Note: the PDK is modified. The flow below ran on ASAP7 with modified .lib files, in which the cells' delays, pin capacitances and power were randomly rescaled. The results are therefore not those of the original ASAP7. The other PDK files (.lef, .gds, wire RC) are unchanged.

==> src/rtl/muldiv_pkg.sv <==
// Shared definitions for the HI/LO multiply-divide unit: op encodings and FSM states.
package muldiv_pkg;

    localparam logic [2:0] OP_MULT  = 3'b000;
    localparam logic [2:0] OP_MULTU = 3'b001;
    localparam logic [2:0] OP_DIV   = 3'b010;
    localparam logic [2:0] OP_DIVU  = 3'b011;
    localparam logic [2:0] OP_MTHI  = 3'b100;
    localparam logic [2:0] OP_MTLO  = 3'b101;

    typedef enum logic [1:0] {
        IDLE = 2'd0,
        MUL  = 2'd1,
        DIV  = 2'd2
    } state_t;

endpackage

==> src/rtl/hilo_muldiv_div_iter.sv <==
// Radix-2 restoring divider core working on unsigned magnitudes.
// One quotient bit per step; quotient/remainder outputs show the value
// after the step taken in the current cycle, so the caller can commit
// the final result on the same edge as the last step.
module div_iter #(
    parameter int W = 32
) (
    input  logic         clk,
    input  logic         start,
    input  logic         step,
    input  logic [W-1:0] dividend,
    input  logic [W-1:0] divisor,
    output logic [W-1:0] quotient,
    output logic [W-1:0] remainder
);

    logic [W-1:0] rem_reg, rem_next;
    logic [W-1:0] quo_reg, quo_next;
    logic [W-1:0] dsr_reg;
    logic [W:0]   trial;

    // Partial remainder shifted left by one dividend bit, minus the divisor.
    assign trial = {rem_reg, quo_reg[W-1]} - {1'b0, dsr_reg};

    // Keep the subtraction when it did not borrow, otherwise restore.
    always_comb begin
        rem_next = {rem_reg[W-2:0], quo_reg[W-1]};
        quo_next = {quo_reg[W-2:0], 1'b0};
        if (!trial[W]) begin
            rem_next = trial[W-1:0];
            quo_next = {quo_reg[W-2:0], 1'b1};
        end
    end

    // Load operands on start, otherwise advance one bit per step.
    always_ff @(posedge clk) begin
        if (start) begin
            rem_reg <= '0;
            quo_reg <= dividend;
            dsr_reg <= divisor;
        end else if (step) begin
            rem_reg <= rem_next;
            quo_reg <= quo_next;
        end
    end

    assign quotient  = quo_next;
    assign remainder = rem_next;

endmodule

==> src/rtl/hilo_muldiv.sv <==
// HI/LO multiply-divide unit beside the EX stage.
// Optional feature: define MULDIV_DIV_EARLY_OUT_EN to finish a divide in one
// cycle when the divisor is non-zero and |dividend| < |divisor|.
module hilo_muldiv
    import muldiv_pkg::*;
#(
    parameter int DATA_W     = 32,
    parameter int MUL_STAGES = 2
) (
    input  logic              clk,
    input  logic              resetn,
    input  logic              req_valid,
    output logic              req_ready,
    input  logic [2:0]        op,
    input  logic [DATA_W-1:0] src_a,
    input  logic [DATA_W-1:0] src_b,
    input  logic              cancel,
    output logic              busy,
    output logic              done,
    output logic [DATA_W-1:0] hi,
    output logic [DATA_W-1:0] lo
);

    localparam int CNT_W = $clog2(DATA_W) + 1;

    state_t                state_reg, state_next;
    logic [CNT_W-1:0]      cnt_reg, cnt_next;
    logic [DATA_W-1:0]     hi_reg, hi_next, lo_reg, lo_next;
    logic                  done_reg, done_next;
    logic                  accept, mul_load, div_start, mul_signed, div_signed;
    logic                  a_neg, b_neg, q_neg_reg, r_neg_reg;
    logic [DATA_W-1:0]     a_mag, b_mag, quo, rem;
    logic [DATA_W-1:0]     div_hi_res, div_lo_res;
    logic [CNT_W-1:0]      div_cnt_init;
    logic [2*DATA_W-1:0]   a_ext, b_ext, prod_comb, prod_out;
    logic [2*DATA_W-1:0]   prod_pipe [MUL_STAGES];

    assign busy      = (state_reg != IDLE);
    assign req_ready = !busy && !cancel;
    assign accept    = req_valid && req_ready;
    assign mul_load  = accept && (op == OP_MULT || op == OP_MULTU);
    assign div_start = accept && (op == OP_DIV || op == OP_DIVU);

    // Multiplier: sign-extend to full width so one unsigned multiply serves both forms.
    assign mul_signed = (op == OP_MULT);
    assign a_ext      = {{DATA_W{mul_signed & src_a[DATA_W-1]}}, src_a};
    assign b_ext      = {{DATA_W{mul_signed & src_b[DATA_W-1]}}, src_b};
    assign prod_comb  = a_ext * b_ext;

    // The first stage captures the product of the accepted operands; later stages only delay it.
    genvar gi;
    generate
        for (gi = 0; gi < MUL_STAGES; gi++) begin : g_mul_pipe
            if (gi == 0) begin : g_first
                // Capture the product when a multiply is accepted.
                always_ff @(posedge clk) begin
                    if (mul_load) prod_pipe[0] <= prod_comb;
                end
            end else begin : g_rest
                // Delay stage so the result lands in the terminal cycle.
                always_ff @(posedge clk) begin
                    prod_pipe[gi] <= prod_pipe[gi-1];
                end
            end
        end
    endgenerate
    assign prod_out = prod_pipe[MUL_STAGES-1];

    // Divider operates on magnitudes; signs are restored at commit time.
    assign div_signed = (op == OP_DIV);
    assign a_neg      = div_signed && src_a[DATA_W-1];
    assign b_neg      = div_signed && src_b[DATA_W-1];
    assign a_mag      = a_neg ? -src_a : src_a;
    assign b_mag      = b_neg ? -src_b : src_b;

    div_iter #(.W(DATA_W)) u_div (
        .clk       (clk),
        .start     (div_start),
        .step      (state_reg == DIV),
        .dividend  (a_mag),
        .divisor   (b_mag),
        .quotient  (quo),
        .remainder (rem)
    );

    // Remember result signs for the divide in flight.
    always_ff @(posedge clk) begin
        if (div_start) begin
            q_neg_reg <= a_neg ^ b_neg;
            r_neg_reg <= a_neg;
        end
    end

`ifdef MULDIV_DIV_EARLY_OUT_EN
    logic              early_reg, early_next;
    logic [DATA_W-1:0] early_hi_reg;

    assign early_next   = (b_mag != '0) && (a_mag < b_mag);
    assign div_cnt_init = early_next ? CNT_W'(1) : CNT_W'(DATA_W);

    // Trivial divides skip the iteration: quotient 0, remainder is the dividend itself.
    always_ff @(posedge clk) begin
        if (!resetn) begin
            early_reg <= 1'b0;
        end else if (div_start) begin
            early_reg    <= early_next;
            early_hi_reg <= src_a;
        end
    end

    assign div_hi_res = early_reg ? early_hi_reg : (r_neg_reg ? -rem : rem);
    assign div_lo_res = early_reg ? '0 : (q_neg_reg ? -quo : quo);
`else
    assign div_cnt_init = CNT_W'(DATA_W);
    assign div_hi_res   = r_neg_reg ? -rem : rem;
    assign div_lo_res   = q_neg_reg ? -quo : quo;
`endif

    // Next-state, counter and HI/LO update; cancel beats the terminal write.
    always_comb begin
        state_next = state_reg;
        cnt_next   = cnt_reg;
        hi_next    = hi_reg;
        lo_next    = lo_reg;
        done_next  = 1'b0;
        case (state_reg)
            IDLE: begin
                if (accept) begin
                    case (op)
                        OP_MULT, OP_MULTU: begin
                            state_next = MUL;
                            cnt_next   = CNT_W'(MUL_STAGES);
                        end
                        OP_DIV, OP_DIVU: begin
                            state_next = DIV;
                            cnt_next   = div_cnt_init;
                        end
                        OP_MTHI: hi_next = src_a;
                        OP_MTLO: lo_next = src_a;
                        default: ;
                    endcase
                end
            end
            MUL: begin
                if (cancel) begin
                    state_next = IDLE;
                end else if (cnt_reg == CNT_W'(1)) begin
                    hi_next    = prod_out[2*DATA_W-1:DATA_W];
                    lo_next    = prod_out[DATA_W-1:0];
                    done_next  = 1'b1;
                    state_next = IDLE;
                end else begin
                    cnt_next = cnt_reg - CNT_W'(1);
                end
            end
            DIV: begin
                if (cancel) begin
                    state_next = IDLE;
                end else if (cnt_reg == CNT_W'(1)) begin
                    hi_next    = div_hi_res;
                    lo_next    = div_lo_res;
                    done_next  = 1'b1;
                    state_next = IDLE;
                end else begin
                    cnt_next = cnt_reg - CNT_W'(1);
                end
            end
            default: state_next = IDLE;
        endcase
    end

    // State, counter and architectural register update.
    always_ff @(posedge clk) begin
        if (!resetn) begin
            state_reg <= IDLE;
            cnt_reg   <= '0;
            hi_reg    <= '0;
            lo_reg    <= '0;
            done_reg  <= 1'b0;
        end else begin
            state_reg <= state_next;
            cnt_reg   <= cnt_next;
            hi_reg    <= hi_next;
            lo_reg    <= lo_next;
            done_reg  <= done_next;
        end
    end

    assign hi   = hi_reg;
    assign lo   = lo_reg;
    assign done = done_reg;

endmodule

==> config.mk <==
export PLATFORM = asap7
export DESIGN_NAME = hilo_muldiv
export DESIGN_NICKNAME = d
export VERILOG_FILES = /design/src/rtl/muldiv_pkg.sv /design/src/rtl/hilo_muldiv_div_iter.sv /design/src/rtl/hilo_muldiv.sv
export SDC_FILE = /design/constraint.sdc
export NUM_CORES = 2
export LEC_CHECK = 0
export BC_NLDM_LIB_FILES = /design/modified/asap7sc7p5t_AO_RVT_FF_nldm_211120.lib /design/modified/asap7sc7p5t_INVBUF_RVT_FF_nldm_220122.lib /design/modified/asap7sc7p5t_OA_RVT_FF_nldm_211120.lib /design/modified/asap7sc7p5t_SIMPLE_RVT_FF_nldm_211120.lib /design/modified/asap7sc7p5t_SEQ_RVT_FF_nldm_220123.lib
export BUFFER_PORTS_ARGS = -buffer_cell BUFx4_ASAP7_75t_R
export CAP_MARGIN = 10
export CORE_MARGIN = 1
export CORE_UTILIZATION = 40
export CORNER = BC
export CTS_BUF_LIST = BUFx8_ASAP7_75t_R
export DETAILED_ROUTE_END_ITERATION = 7
export PLACE_DENSITY = 0.67
export SLEW_MARGIN = 0
export SYNTH_ARGS = -nofsm -noshare
export SYNTH_HDL_FRONTEND = slang
export SYNTH_SLANG_ARGS = --single-unit
export TNS_END_PERCENT = 50
==> constraint.sdc <==
# times in ps, capacitances in fF
create_clock -name clk -period 1052 [get_ports clk]
set_input_delay 263 -clock clk [delete_from_list [all_inputs] [get_ports clk]]
set_output_delay 263 -clock clk [all_outputs]
set_load 2 [all_outputs]
==> asap7_excerpts/config.mk <==
# Some lines of asap7/config.mk
# A value set with ?= is a default, which the design's own settings replace.
export DONT_USE_CELLS          = *x1p*_ASAP7* *xp*_ASAP7*
export DONT_USE_CELLS          += SDF* ICG*
export PLACE_DENSITY ?= 0.60
export MIN_ROUTING_LAYER       ?= M2
export MIN_CLK_ROUTING_LAYER   ?= M4
export MAX_ROUTING_LAYER       ?= M7
==> asap7_excerpts/tech.lef <==
# Some lines of asap7/lef/asap7_tech_1x_201209.lef
LAYER M2
  TYPE ROUTING ;
  DIRECTION HORIZONTAL ;
  WIDTH 0.018 ;
  PITCH 0.045 0.036 ;
END M2
LAYER M3
  TYPE ROUTING ;
  DIRECTION VERTICAL ;
  PITCH 0.036 ;
  WIDTH 0.018 ;
END M3
LAYER M4
  TYPE ROUTING ;
  DIRECTION HORIZONTAL ;
  PITCH 0.048 ;
  WIDTH 0.024 ;
END M4
LAYER M5
  TYPE ROUTING ;
  DIRECTION VERTICAL ;
  PITCH 0.048 ;
  WIDTH 0.024 ;
END M5
LAYER M6
  TYPE ROUTING ;
  DIRECTION HORIZONTAL ;
  PITCH 0.064 ;
  WIDTH 0.032 ;
END M6
LAYER M7
  TYPE ROUTING ;
  DIRECTION VERTICAL ;
  PITCH 0.064 ;
  WIDTH 0.032 ;
  TYPE ROUTING ;
  DIRECTION VERTICAL ;
END M7
# Some lines of asap7/lef/asap7sc7p5t_28_R_1x_220121a.lef
SITE asap7sc7p5t
  CLASS CORE ;
  SIZE 0.054 BY 0.270 ;
END asap7sc7p5t
==> asap7_excerpts/setRC.tcl <==
# Some lines of asap7/setRC.tcl
# kohm/um and fF/um, for estimates until the routed wires are extracted.
set_layer_rc -layer M2 -resistance 4.62311E-02 -capacitance 1.84542E-01
set_layer_rc -layer M3 -resistance 3.63251E-02 -capacitance 1.53955E-01
set_layer_rc -layer M4 -resistance 2.03083E-02 -capacitance 1.89434E-01
set_layer_rc -layer M5 -resistance 1.93005E-02 -capacitance 1.71593E-01
set_layer_rc -layer M6 -resistance 1.18619E-02 -capacitance 1.76146E-01
set_layer_rc -layer M7 -resistance 1.25311E-02 -capacitance 1.47030E-01
set_wire_rc -signal -resistance 3.23151E-02 -capacitance 1.73323E-01
set_wire_rc -clock -resistance 5.13971E-02 -capacitance 1.44549E-01
==> asap7_excerpts/modified/cells.lib <==
/* modified .lib: these are not the original PDK's values */
/* Excerpt of the modified library that the flow read. Cells: for some kinds of gate, the type with
   the most total area after synthesis. Some cells of the worst setup path after synthesis are
   included. Some of that path's arcs have their delay table, with only the index points near the
   path's slews and loads. Where several tables fit an arc's edges, the slowest sets its delay;
   tables that set no delay on this path are left out. Further tables are examples, with their first
   few index points only. Units and nominal conditions, the same in each file, are given once. Other
   cells, attributes and tables are omitted. */
/* /design/modified/asap7sc7p5t_AO_RVT_FF_nldm_211120.lib (modified) */
library (asap7sc7p5t_AO_RVT_FF_nldm_211120) {
  delay_model : table_lookup;
  capacitive_load_unit (1,ff);
  leakage_power_unit : "1pW";
  time_unit : "1ps";
  voltage_unit : "1V";
  nom_voltage : 0.77;
  lu_table_template (delay_template_7x7_x1) {
    variable_1 : input_net_transition;
    variable_2 : total_output_net_capacitance;
  }
  cell (AO21x1_ASAP7_75t_R) {
    area : 0.08748;
    leakage_power () {
      value : 64.7919;
    }
    pin (Y) {
      direction : output;
      function : "(A1 * A2) + (B)";
      timing () {
        related_pin : "B";
        timing_sense : positive_unate;
        timing_type : combinational;
        when : "(!A1 * A2)";
        cell_fall (delay_template_7x7_x1) {
          index_1 ("20, 40");
          index_2 ("0.72, 1.44");
          values ( \
            "13.8239, 15.5007", \
            "16.275, 18.016" \
          );
        }
      }
    }
    pin (A1) {
      direction : input;
      capacitance : 0.669609;
    }
    pin (A2) {
      direction : input;
      capacitance : 0.684907;
    }
    pin (B) {
      direction : input;
      capacitance : 0.68522;
    }
  }
}
/* /design/modified/asap7sc7p5t_INVBUF_RVT_FF_nldm_220122.lib (modified) */
library (asap7sc7p5t_INVBUF_RVT_FF_nldm_211120) {
  lu_table_template (delay_template_7x7_x1) {
    variable_1 : input_net_transition;
    variable_2 : total_output_net_capacitance;
  }
  power_lut_template (power_template_7x7_x1) {
    variable_1 : input_transition_time;
    variable_2 : total_output_net_capacitance;
  }
  cell (BUFx2_ASAP7_75t_R) {
    area : 0.0729;
    leakage_power () {
      value : 90.4577;
    }
    pin (Y) {
      direction : output;
      function : "A";
      timing () {
        related_pin : "A";
        timing_sense : positive_unate;
        timing_type : combinational;
        cell_rise (delay_template_7x7_x1) {
          index_1 ("5, 10, 20, 40");
          index_2 ("5.76, 11.52, 23.04");
          values ( \
            "15.2051, 21.3355, 33.3868", \
            "16.4205, 22.5498, 34.5979", \
            "18.5598, 24.6882, 36.7448", \
            "21.5597, 27.7465, 39.8084" \
          );
        }
      }
    }
    pin (A) {
      direction : input;
      capacitance : 0.68091;
    }
  }
  cell (INVx1_ASAP7_75t_R) {
    area : 0.04374;
    leakage_power () {
      value : 27.3976;
    }
    pin (Y) {
      direction : output;
      function : "!A";
      timing () {
        related_pin : "A";
        timing_sense : negative_unate;
        timing_type : combinational;
        cell_rise (delay_template_7x7_x1) {
          index_1 ("5, 10");
          index_2 ("2.88, 5.76, 11.52, 23.04, 46.08");
          values ( \
            "9.07904, 15.354, 27.8971, 52.9621, 102.967", \
            "10.4482, 16.7559, 29.2737, 54.2664, 104.345" \
          );
        }
      }
      internal_power () {
        related_pin : "A";
        rise_power (power_template_7x7_x1) {
          index_1 ("5, 10, 20");
          index_2 ("0.72, 1.44");
          values ( \
            "0.113963, 0.117372", \
            "0.109727, 0.111778", \
            "0.111207, 0.112008" \
          );
        }
      }
    }
    pin (A) {
      direction : input;
      capacitance : 0.64953;
    }
  }
}
/* /design/modified/asap7sc7p5t_OA_RVT_FF_nldm_211120.lib (modified) */
library (asap7sc7p5t_OA_RVT_FF_nldm_211120) {
  lu_table_template (delay_template_7x7_x1) {
    variable_1 : input_net_transition;
    variable_2 : total_output_net_capacitance;
  }
  cell (OA21x2_ASAP7_75t_R) {
    area : 0.10206;
    leakage_power () {
      value : 92.3465;
    }
    pin (Y) {
      direction : output;
      function : "(A1 * B) + (A2 * B)";
      timing () {
        related_pin : "A1";
        timing_sense : positive_unate;
        timing_type : combinational;
        cell_fall (delay_template_7x7_x1) {
          index_1 ("5, 10, 20");
          index_2 ("1.44, 2.88, 5.76");
          values ( \
            "12.7416, 14.6058, 17.6944", \
            "13.5417, 15.4021, 18.4925", \
            "15.191, 17.0456, 20.1134" \
          );
        }
      }
    }
    pin (A1) {
      direction : input;
      capacitance : 0.612173;
    }
    pin (A2) {
      direction : input;
      capacitance : 0.642005;
    }
    pin (B) {
      direction : input;
      capacitance : 0.629958;
    }
  }
}
/* /design/modified/asap7sc7p5t_SIMPLE_RVT_FF_nldm_211120.lib (modified) */
library (asap7sc7p5t_SIMPLE_RVT_FF_nldm_250407) {
  lu_table_template (delay_template_7x7) {
    variable_1 : input_net_transition;
    variable_2 : total_output_net_capacitance;
  }
  power_lut_template (power_template_7x7) {
    variable_1 : input_transition_time;
    variable_2 : total_output_net_capacitance;
  }
  cell (AND2x2_ASAP7_75t_R) {
    area : 0.08748;
    cell_leakage_power : 77.6811;
    leakage_power () {
      value : 77.6811;
    }
    pin (Y) {
      direction : output;
      function : "(A * B)";
      internal_power () {
        related_pin : "B";
        rise_power (power_template_7x7) {
          index_1 ("5, 10");
          index_2 ("1.44, 2.88");
          values ( \
            "0.473529, 0.489342", \
            "0.466368, 0.48019" \
          );
        }
      }
    }
    pin (A) {
      direction : input;
      capacitance : 0.508974;
    }
    pin (B) {
      direction : input;
      capacitance : 0.51931;
    }
  }
  cell (AND3x1_ASAP7_75t_R) {
    area : 0.08748;
    pin (Y) {
      direction : output;
      function : "(A * B * C)";
      timing () {
        related_pin : "C";
        timing_sense : positive_unate;
        timing_type : combinational;
        cell_rise (delay_template_7x7) {
          index_1 ("10, 20");
          index_2 ("0.72, 1.44, 2.88");
          values ( \
            "16.2016, 18.5679, 22.6216", \
            "17.2924, 19.6666, 23.7312" \
          );
        }
      }
    }
    pin (A) {
      direction : input;
      capacitance : 0.58799;
    }
    pin (B) {
      direction : input;
      capacitance : 0.551202;
    }
    pin (C) {
      direction : input;
      capacitance : 0.580875;
    }
  }
  cell (FAx1_ASAP7_75t_R) {
    area : 0.20412;
    cell_leakage_power : 145.43;
    leakage_power () {
      value : 145.43;
    }
    pin (CON) {
      direction : output;
      function : "(!A * !B) + (!A * !CI) + (!B * !CI)";
      internal_power () {
        related_pin : "CI";
        rise_power (power_template_7x7) {
          index_1 ("5, 10");
          index_2 ("0.72, 1.44");
          values ( \
            "0.49614, 0.499558", \
            "0.488839, 0.494197" \
          );
        }
      }
    }
    pin (SN) {
      direction : output;
      function : "(A * B * !CI) + (A * !B * CI) + (!A * B * CI) + (!A * !B * !CI)";
    }
    pin (A) {
      direction : input;
      capacitance : 1.71636;
    }
    pin (B) {
      direction : input;
      capacitance : 1.88326;
    }
    pin (CI) {
      direction : input;
      capacitance : 1.38708;
    }
  }
  cell (MAJx2_ASAP7_75t_R) {
    area : 0.13122;
    pin (Y) {
      direction : output;
      function : "(A * B) + (A * C) + (B * C)";
      timing () {
        related_pin : "C";
        timing_sense : positive_unate;
        timing_type : combinational;
        when : "(!A * B)";
        cell_fall (delay_template_7x7) {
          index_1 ("5, 10");
          index_2 ("1.44, 2.88");
          values ( \
            "14.4142, 16.2976", \
            "15.4162, 17.2979" \
          );
        }
      }
    }
    pin (A) {
      direction : input;
      capacitance : 0.554475;
    }
    pin (B) {
      direction : input;
      capacitance : 1.05059;
    }
    pin (C) {
      direction : input;
      capacitance : 0.90473;
    }
  }
  cell (NAND2x1_ASAP7_75t_R) {
    area : 0.08748;
    cell_leakage_power : 71.5623;
    leakage_power () {
      value : 71.5623;
    }
    pin (Y) {
      direction : output;
      function : "(!A) + (!B)";
      timing () {
        related_pin : "A";
        timing_sense : negative_unate;
        timing_type : combinational;
        cell_fall (delay_template_7x7) {
          index_1 ("5, 10");
          index_2 ("0.72, 1.44, 2.88");
          values ( \
            "4.02518, 5.09015, 7.17377", \
            "4.63397, 5.81631, 7.92786" \
          );
        }
      }
    }
    pin (A) {
      direction : input;
      capacitance : 1.00345;
    }
    pin (B) {
      direction : input;
      capacitance : 1.00491;
    }
  }
  cell (NOR2x1_ASAP7_75t_R) {
    area : 0.08748;
    cell_leakage_power : 60.0935;
    leakage_power () {
      value : 60.0935;
    }
    pin (Y) {
      direction : output;
      function : "(!A * !B)";
      timing () {
        related_pin : "A";
        timing_sense : negative_unate;
        timing_type : combinational;
        cell_fall (delay_template_7x7) {
          index_1 ("80, 160");
          index_2 ("1.44, 2.88, 5.76");
          values ( \
            "16.6621, 21.6579, 29.7554", \
            "21.909, 28.3871, 39.074" \
          );
        }
      }
    }
    pin (A) {
      direction : input;
      capacitance : 1.26375;
    }
    pin (B) {
      direction : input;
      capacitance : 1.28086;
    }
  }
  cell (OR2x2_ASAP7_75t_R) {
    area : 0.08748;
    cell_leakage_power : 132.431;
    leakage_power () {
      value : 132.431;
    }
    pin (Y) {
      direction : output;
      function : "(A) + (B)";
    }
    pin (A) {
      direction : input;
      capacitance : 0.648754;
    }
    pin (B) {
      direction : input;
      capacitance : 0.646407;
    }
  }
  cell (OR3x1_ASAP7_75t_R) {
    area : 0.08748;
    pin (Y) {
      direction : output;
      function : "(A) + (B) + (C)";
      timing () {
        related_pin : "A";
        timing_sense : positive_unate;
        timing_type : combinational;
        cell_fall (delay_template_7x7) {
          index_1 ("5, 10");
          index_2 ("0.72, 1.44, 2.88");
          values ( \
            "15.2992, 17.479, 21.0941", \
            "16.346, 18.5176, 22.1382" \
          );
        }
      }
    }
    pin (A) {
      direction : input;
      capacitance : 0.738675;
    }
    pin (B) {
      direction : input;
      capacitance : 0.692901;
    }
    pin (C) {
      direction : input;
      capacitance : 0.730283;
    }
  }
  cell (XNOR2x2_ASAP7_75t_R) {
    area : 0.16038;
    cell_leakage_power : 214.567;
    leakage_power () {
      value : 214.567;
    }
    pin (Y) {
      direction : output;
      function : "(A * B) + (!A * !B)";
      timing () {
        related_pin : "B";
        timing_sense : non_unate;
        timing_type : combinational;
        cell_rise (delay_template_7x7) {
          index_1 ("5, 10");
          index_2 ("1.44, 2.88");
          values ( \
            "11.357, 12.63", \
            "12.1789, 13.4479" \
          );
        }
      }
    }
    pin (A) {
      direction : input;
      capacitance : 0.941549;
    }
    pin (B) {
      direction : input;
      capacitance : 0.882476;
    }
  }
}
/* /design/modified/asap7sc7p5t_SEQ_RVT_FF_nldm_220123.lib (modified) */
library (asap7sc7p5t_SEQ_RVT_FF_nldm_220123) {
  lu_table_template (delay_template_7x7) {
    variable_1 : input_net_transition;
    variable_2 : total_output_net_capacitance;
  }
  cell (DFFHQNx1_ASAP7_75t_R) {
    area : 0.2916;
    leakage_power () {
      value : 233.582;
    }
    pin (QN) {
      direction : output;
      function : "IQN";
      timing () {
        related_pin : "CLK";
        timing_sense : non_unate;
        timing_type : rising_edge;
        cell_rise (delay_template_7x7) {
          index_1 ("5, 10, 20");
          index_2 ("0.72, 1.44");
          values ( \
            "30.0419, 33.0067", \
            "31.4417, 34.3712", \
            "33.7236, 36.6902" \
          );
        }
      }
    }
    pin (CLK) {
      direction : input;
      capacitance : 0.600311;
    }
    pin (D) {
      direction : input;
      capacitance : 0.714552;
    }
    ff (IQN,IQNN) {
      clocked_on : "CLK";
      next_state : "!D";
    }
  }
}
The following results are with the modified .lib, not the original.
* Word level (Yosys, flattened, before mapping)
Memory sizes are Yosys's and may differ from the RTL's.
Index checks and enable logic that the tools add are counted.
** Cells by class
- $add $sub $neg :: 6
- Multiply operators :: 1
- Eq/ne operators :: 19
- Multiplexer cells :: 35
- Bitwise operators :: 5
- Reduce and logical (&&, ||, !) cells :: 24
** Operators with widths (number)
- $mux W32 :: 19
- $pmux W32 S3 :: 2
- $neg A32 Y32 :: 4
- $mul A33 B33 Y64 :: 1
- $sub A33 B32 Y33 :: 1
- $pmux W6 S2 :: 2
- $mux W6 :: 3
- $ne A2 B2 Y1 const B :: 7
- $reduce_and A7 Y1 :: 2
- $pmux W2 S2 :: 2
- $eq A3 B2 Y1 const B :: 2
- $eq A3 B3 Y1 const B :: 2
- $eq A6 B1 Y1 const B :: 1
- $logic_and A1 B1 Y1 :: 6
- $mux W2 :: 3
- $ne A3 B1 Y1 const B :: 2
- $reduce_bool A2 Y1 :: 3
- $reduce_or A2 Y1 :: 3
- $sub A6 B1 Y6 const B :: 1
- $reduce_and A5 Y1 :: 1
- $mux W1 :: 4
- $ne A2 B1 Y1 const B :: 2
- $eq A3 B1 Y1 const B :: 1
- $logic_not A3 Y1 :: 1
- other kinds (11) :: 15
** Word-level totals
- Register bits after elaboration :: 171
- Bits in writable memories :: 128
- Bits of input ports :: 71
- Output and inout port bits :: 67
- Word-level logic and storage cells :: 101
- Memories :: 1
** Memories
- prod_pipe :: words 2, bits a word 64, rd ports 2, clocked after Yosys merged registers in 0, write ports 2, RTL line hilo_muldiv.sv:36 : logic [2*DATA_W-1:0] prod_pipe [MUL_STAGES];

* Logic depth before layout (Yosys ltp)
- Depth in word-level cells :: 7
- Depth in mapped cells :: 41
- Depth with buffers taken out :: 36

* Modules after synthesis
A second synthesis with hierarchy kept.
** Second synthesis, totals
- Cell total of the unflattened synthesis :: 7522
- Area, all modules :: 817.224 um^2
** By module, submodules not included
- hilo_muldiv :: instances 1, cells each 6589, area each 705.526 um^2
- div_iter :: instances 1, cells each 933, area each 111.697 um^2

* Least setup slack after synthesis
OpenSTA, ideal clock, no wires.
- Kind :: in2reg
- Start :: input port op[2]
- End :: memory prod_pipe[0][61] (netlist bit)
- Setup time :: 13.3 ps
- Data arrival time :: 914.0 ps
- Required time :: 1038.7 ps
- Slack :: 124.7 ps
- Cell stages on the path :: 32
- Buffers on the path :: 3
- Cells stage by stage :: INVx1 > AND3x1 > BUFx2 > BUFx2 > BUFx2 > AND3x1 > FAx1 > FAx1 > NOR2x1 > AO21x1 > XNOR2x2 > INVx1 > FAx1 > INVx1 > FAx1 > INVx1 > FAx1 > INVx1 > FAx1 > XOR2x2 > NAND2x1 > OR3x1 > OA211x2 > MAJx2 > OA211x2 > OA22x2 > MAJx2 > OA21x2 > OA21x2 > OA21x2 > XNOR2x2 > OA21x2
** RTL lines
- start, declared :: RTL line hilo_muldiv.sv:14 : input logic [2:0] op,
- end, declared :: RTL line hilo_muldiv.sv:36

* The excerpt's cells in the synthesized netlist
** Instances and area
- FAx1 :: number 1018, area of all instances 207.794 um^2
- AND2x2 :: number 1016, area of all instances 88.880 um^2
- INVx1 :: number 2019, area of all instances 88.311 um^2
- DFFHQNx1 :: number 299, area of all instances 87.188 um^2
- XNOR2x2 :: number 408, area of all instances 65.435 um^2
- NAND2x1 :: number 379, area of all instances 33.155 um^2
- BUFx2 :: number 406, area of all instances 29.597 um^2
- MAJx2 :: number 155, area of all instances 20.339 um^2
- OA21x2 :: number 197, area of all instances 20.106 um^2
- AO21x1 :: number 200, area of all instances 17.496 um^2
- NOR2x1 :: number 180, area of all instances 15.746 um^2
- AND3x1 :: number 118, area of all instances 10.323 um^2
- OR2x2 :: number 90, area of all instances 7.873 um^2
- OR3x1 :: number 85, area of all instances 7.436 um^2
- types not in the excerpt (22) :: number 685, area of all instances 93.968 um^2
- all cells :: number 7255, area of all instances 793.648 um^2

* Slew, load and delay along the worst setup path after synthesis
OpenSTA, ideal clock, no wires.
** Start of the path
- Kind :: in2reg
- Input arrival :: 263.0 ps
** Arc by arc
- INVx1 :: timing arc A -> Y, edges fall -> rise, slew at the input 0.0 ps, fanout 6, output load 3.57 fF, cell delay 9.2 ps, arrival at the output 272.2 ps
- AND3x1 :: timing arc B -> Y, edges rise -> rise, slew at the input 18.5 ps, fanout 1, output load 0.68 fF, cell delay 17.4 ps, arrival at the output 289.6 ps
- BUFx2 :: timing arc A -> Y, edges rise -> rise, slew at the input 8.3 ps, fanout 10, output load 6.17 fF, cell delay 16.4 ps, arrival at the output 306.1 ps
- BUFx2 :: timing arc A -> Y, edges rise -> rise, slew at the input 16.7 ps, fanout 10, output load 9.13 fF, cell delay 21.4 ps, arrival at the output 327.5 ps
- BUFx2 :: timing arc A -> Y, edges rise -> rise, slew at the input 23.7 ps, fanout 10, output load 5.82 fF, cell delay 19.2 ps, arrival at the output 346.7 ps
- AND3x1 :: timing arc C -> Y, edges rise -> rise, slew at the input 16.1 ps, fanout 1, output load 1.88 fF, cell delay 20.5 ps, arrival at the output 367.2 ps
- FAx1 :: timing arc B -> CON, edges rise -> fall, slew at the input 14.4 ps, fanout 2, output load 2.36 fF, cell delay 16.1 ps, arrival at the output 383.2 ps
- FAx1 :: timing arc A -> SN, edges fall -> rise, slew at the input 23.8 ps, fanout 10, output load 9.13 fF, cell delay 97.0 ps, arrival at the output 480.2 ps
- NOR2x1 :: timing arc A -> Y, edges rise -> fall, slew at the input 122.1 ps, fanout 3, output load 2.63 fF, cell delay 24.2 ps, arrival at the output 504.4 ps
- AO21x1 :: timing arc B -> Y, edges fall -> fall, slew at the input 29.1 ps, fanout 1, output load 0.80 fF, cell delay 15.1 ps, arrival at the output 519.5 ps
- XNOR2x2 :: timing arc B -> Y, edges fall -> fall, slew at the input 7.3 ps, fanout 2, output load 2.53 fF, cell delay 11.8 ps, arrival at the output 531.3 ps
- INVx1 :: timing arc A -> Y, edges fall -> rise, slew at the input 6.3 ps, fanout 14, output load 25.83 fF, cell delay 59.4 ps, arrival at the output 590.7 ps
- (+9 left out)
- NAND2x1 :: timing arc A -> Y, edges rise -> fall, slew at the input 7.8 ps, fanout 2, output load 1.42 fF, cell delay 5.5 ps, arrival at the output 764.9 ps
- OR3x1 :: timing arc A -> Y, edges fall -> fall, slew at the input 7.4 ps, fanout 1, output load 0.56 fF, cell delay 15.3 ps, arrival at the output 780.2 ps
- OA211x2 :: timing arc A2 -> Y, edges fall -> fall, slew at the input 6.6 ps, fanout 2, output load 1.70 fF, cell delay 17.4 ps, arrival at the output 797.6 ps
- MAJx2 :: timing arc C -> Y, edges fall -> fall, slew at the input 8.9 ps, fanout 2, output load 1.21 fF, cell delay 14.9 ps, arrival at the output 812.5 ps
- OA211x2 :: timing arc A2 -> Y, edges fall -> fall, slew at the input 6.5 ps, fanout 1, output load 0.56 fF, cell delay 15.7 ps, arrival at the output 828.2 ps
- OA22x2 :: timing arc B1 -> Y, edges fall -> fall, slew at the input 7.0 ps, fanout 1, output load 0.90 fF, cell delay 13.8 ps, arrival at the output 842.0 ps
- MAJx2 :: timing arc C -> Y, edges fall -> fall, slew at the input 6.0 ps, fanout 2, output load 1.41 fF, cell delay 14.6 ps, arrival at the output 856.6 ps
- OA21x2 :: timing arc A1 -> Y, edges fall -> fall, slew at the input 6.9 ps, fanout 2, output load 1.41 fF, cell delay 13.0 ps, arrival at the output 869.6 ps
- OA21x2 :: timing arc A1 -> Y, edges fall -> fall, slew at the input 6.0 ps, fanout 1, output load 0.64 fF, cell delay 11.9 ps, arrival at the output 881.5 ps
- OA21x2 :: timing arc A2 -> Y, edges fall -> fall, slew at the input 4.6 ps, fanout 1, output load 0.80 fF, cell delay 11.8 ps, arrival at the output 893.2 ps
- XNOR2x2 :: timing arc B -> Y, edges fall -> rise, slew at the input 4.9 ps, fanout 1, output load 0.64 fF, cell delay 10.6 ps, arrival at the output 903.9 ps
- OA21x2 :: timing arc A2 -> Y, edges rise -> rise, slew at the input 3.7 ps, fanout 1, output load 0.71 fF, cell delay 10.2 ps, arrival at the output 914.0 ps
** At the end point
- Data arrival time :: 914.0 ps
- Required time :: 1038.7 ps
- Slack :: 124.7 ps

The following results are with the modified .lib, not the original.
==> reports/qor.yml <==
syn-num-nets: 8344
synth_top_area_share_pct: 26.2
clockBufferDepth: 3
area_delta_synth_final_pct: 0.970
crit_type: "in -> reg"
grt_max_degree: 116
drc: 0
hold_end: "prod_pipe[0][127]"
r2r-start: "u_div.quo_reg[31]"
rows: 164
min_path_type: "reg -> reg"
setup_violations: 0
worst_path_max_delay_cell: "FAx1"
fp.dieW_um: 46.5
cts_setup_buffers: 0
drive_gt1_share_pct: 34.8
portBuffers: 137
fin_crit_sh_pct: 88.5
synth_cells: 7255
status: "finished clean"
fin_ws_ps: 121
hold_viol: 0
vias: 55700
yosysWarnings: 1
synth-main-ff-cell: "DFFHQNx1"
clock-sinks: 299
post_cts_resized: 0
viasPerCell: 7.44
critical_path_buf_inv_count: 8
cts_tree: "done"
root_buffer: "BUFx8"
grt_use_total_pct: 11.0
dieArea_um2: 2170
first_pass_iters: 6
crit_path_end_kind: "register"
clock_latency_ps: 53
worstHoldStart: "prod_pipe[0][63]"
cts_made_buffers: 35
overflow: 0
worstPathRequired_ps: 1096
slew-limit-headroom_pct: 21.7
ys_seq_area_share_pct: 11.0
floorplan.initialDensity_pct: 40.3
drtIter0Drc: 1107
rr_worst_depth: 20
fin_nets: 8138
clk_pin_slew_ps: 12
period_minus_slack_ps: 931
pre_cts_slack_ps: 80.3
diodes: 0
wl_per_cell_um: 2.65
maxCapViolCount: 0
crit_fanout: 40
finalSetupTns_ps: 0
largest_reg_flops: 128
path_common_cell: "FAx1"
r2r_slack_ps: 563
skew_ps: 4.78
finalWirelength_mm: 19.8
yosysUniqueCellTypes: 36
synth_seq_cells: 299
max_slew.worst_pin.slew_ps: 250
clock.fmax_ghz: 1.07
cpPeakStageDelay_ps: 52
r2r-end: "lo[29]"
synthTopCellsByArea: "FAx1, AND2x2, INVx1"
crit_path_start_kind: "input pin"
yosys.area.top_type: "FAx1"
rsz0062_at_grt: "false"
grt_pass1_vias: 52600
largest_register: "prod_pipe"
critical-path-top-delay-family: "adder cells"
syn_area_per_cell_um2: 0.109
core_area_um2: 1970
synthArstFlopShare_pct: 0
gp_congestion: 0.601
crit_start: "src_a[19]"
maxSlewViolCount: 0
ioPinCount: 138
syn_area_um2: 794
ctsHtreeMaxLevel: 2
hold-path-cell-count: 1
hpwl_mm: 15.1
cts_hold_buf: 0
die_h_um: 46.5
grt_pass1_wl_mm: 29.9
cp.arrival_ps: 975
ant_nets: 0
## through the flow
stage          util, %  cell area [µm²]  hold slack [ps]  cells
2_1_floorplan        -              794             25.9   7255
3_3_place_gp      40.2              792             26.6   7420
3_5_place_dp      40.2              793             26.4   7422
4_1_cts           40.7              801             25.4   7484
5_1_grt           40.7              801             27.0   7485
6_report          40.7              801             25.7   7485
## cells in the mapped netlist, drive strengths merged (21+ instances only)
cell,number
INV,2019
FA,1018
OR2,90
MAJ,155
BUF,406
AOI21,52
AND3,118
AND4,27
OAI21,96
OA21,197
AO21,200
AO221,44
XOR2,211
OR3,85
NAND2,379
NOR2,180
XNOR2,408
AND2,1016
OA211,123
DFFHQN,299
AO222,21
## logic make-up after synthesis
group,count (synthesis),share of synthesized area [%]
buffers and inverters,2425,14.9
adders and majority gates,1173,28.7
AOI/OAI and AO/OA,804,11.3
DFF,299,11.0
xor gates and xnor gates,619,12.5
and+or+nand+nor,1935,21.6
## layout by cell type (no fill, tap or decap), drive strengths merged, types with 17 or more instances in the layout
cell    netlist  layout
MAJ         155     155
OAI21        96      96
AND4         27      27
NAND2       379     379
AND3        118     118
FA         1018    1018
AO221        44      44
INV        2019    2044
OR3          85      85
AOI21        52      52
BUF         406     199
OAI22        19      19
AO222        21      21
NOR2        180     180
XNOR2       408     408
AO21        200     200
OR2          90      90
OA211       123     123
AND2       1016    1016
XOR2        211     211
AO32         17      17
OA21        197     197
DFFHQN      299     299
## metal layers
layer / share of wire (%) / GRT usage [%] / wire, µm / vias to the layer above
M7: 0 / 0 / 0 / -
M6: 0.020 / 0 / 4 / 0
M5: 2.6 / 1.81 / 517 / 8
M4: 14 / 2.69 / 2760 / 302
M3: 50 / 23.1 / 9960 / 4202
M2: 33 / 25.8 / 6570 / 32600
M1: - / - / - / 18600
## worst max-delay path by stage
stage                  endpoint  slack (ps)  depth (start not counted)
6_report       prod_pipe[0][61]         121                         36
3_5_place_dp   prod_pipe[0][61]          80                         30
3_3_place_gp   prod_pipe[0][61]          89                         30
2_1_floorplan  prod_pipe[0][61]         125                         32
5_1_grt        prod_pipe[0][61]         105                         36
4_1_cts        prod_pipe[0][61]         138                         30
## layout make-up
class,instances,area (µm²)
multi-input cells,4531,589
repair buffers,163,17.0
fillers,9575,1170
inverters,2019,88.3
well taps,411,12.0
flip-flops and latches,299,87.2
clock inverters,26,1.97
clock buffers,36,6.30
Power is left out: the tool's default activity adds up to more than one toggle a clock period on the data nets, which glitch-free logic cannot reach.
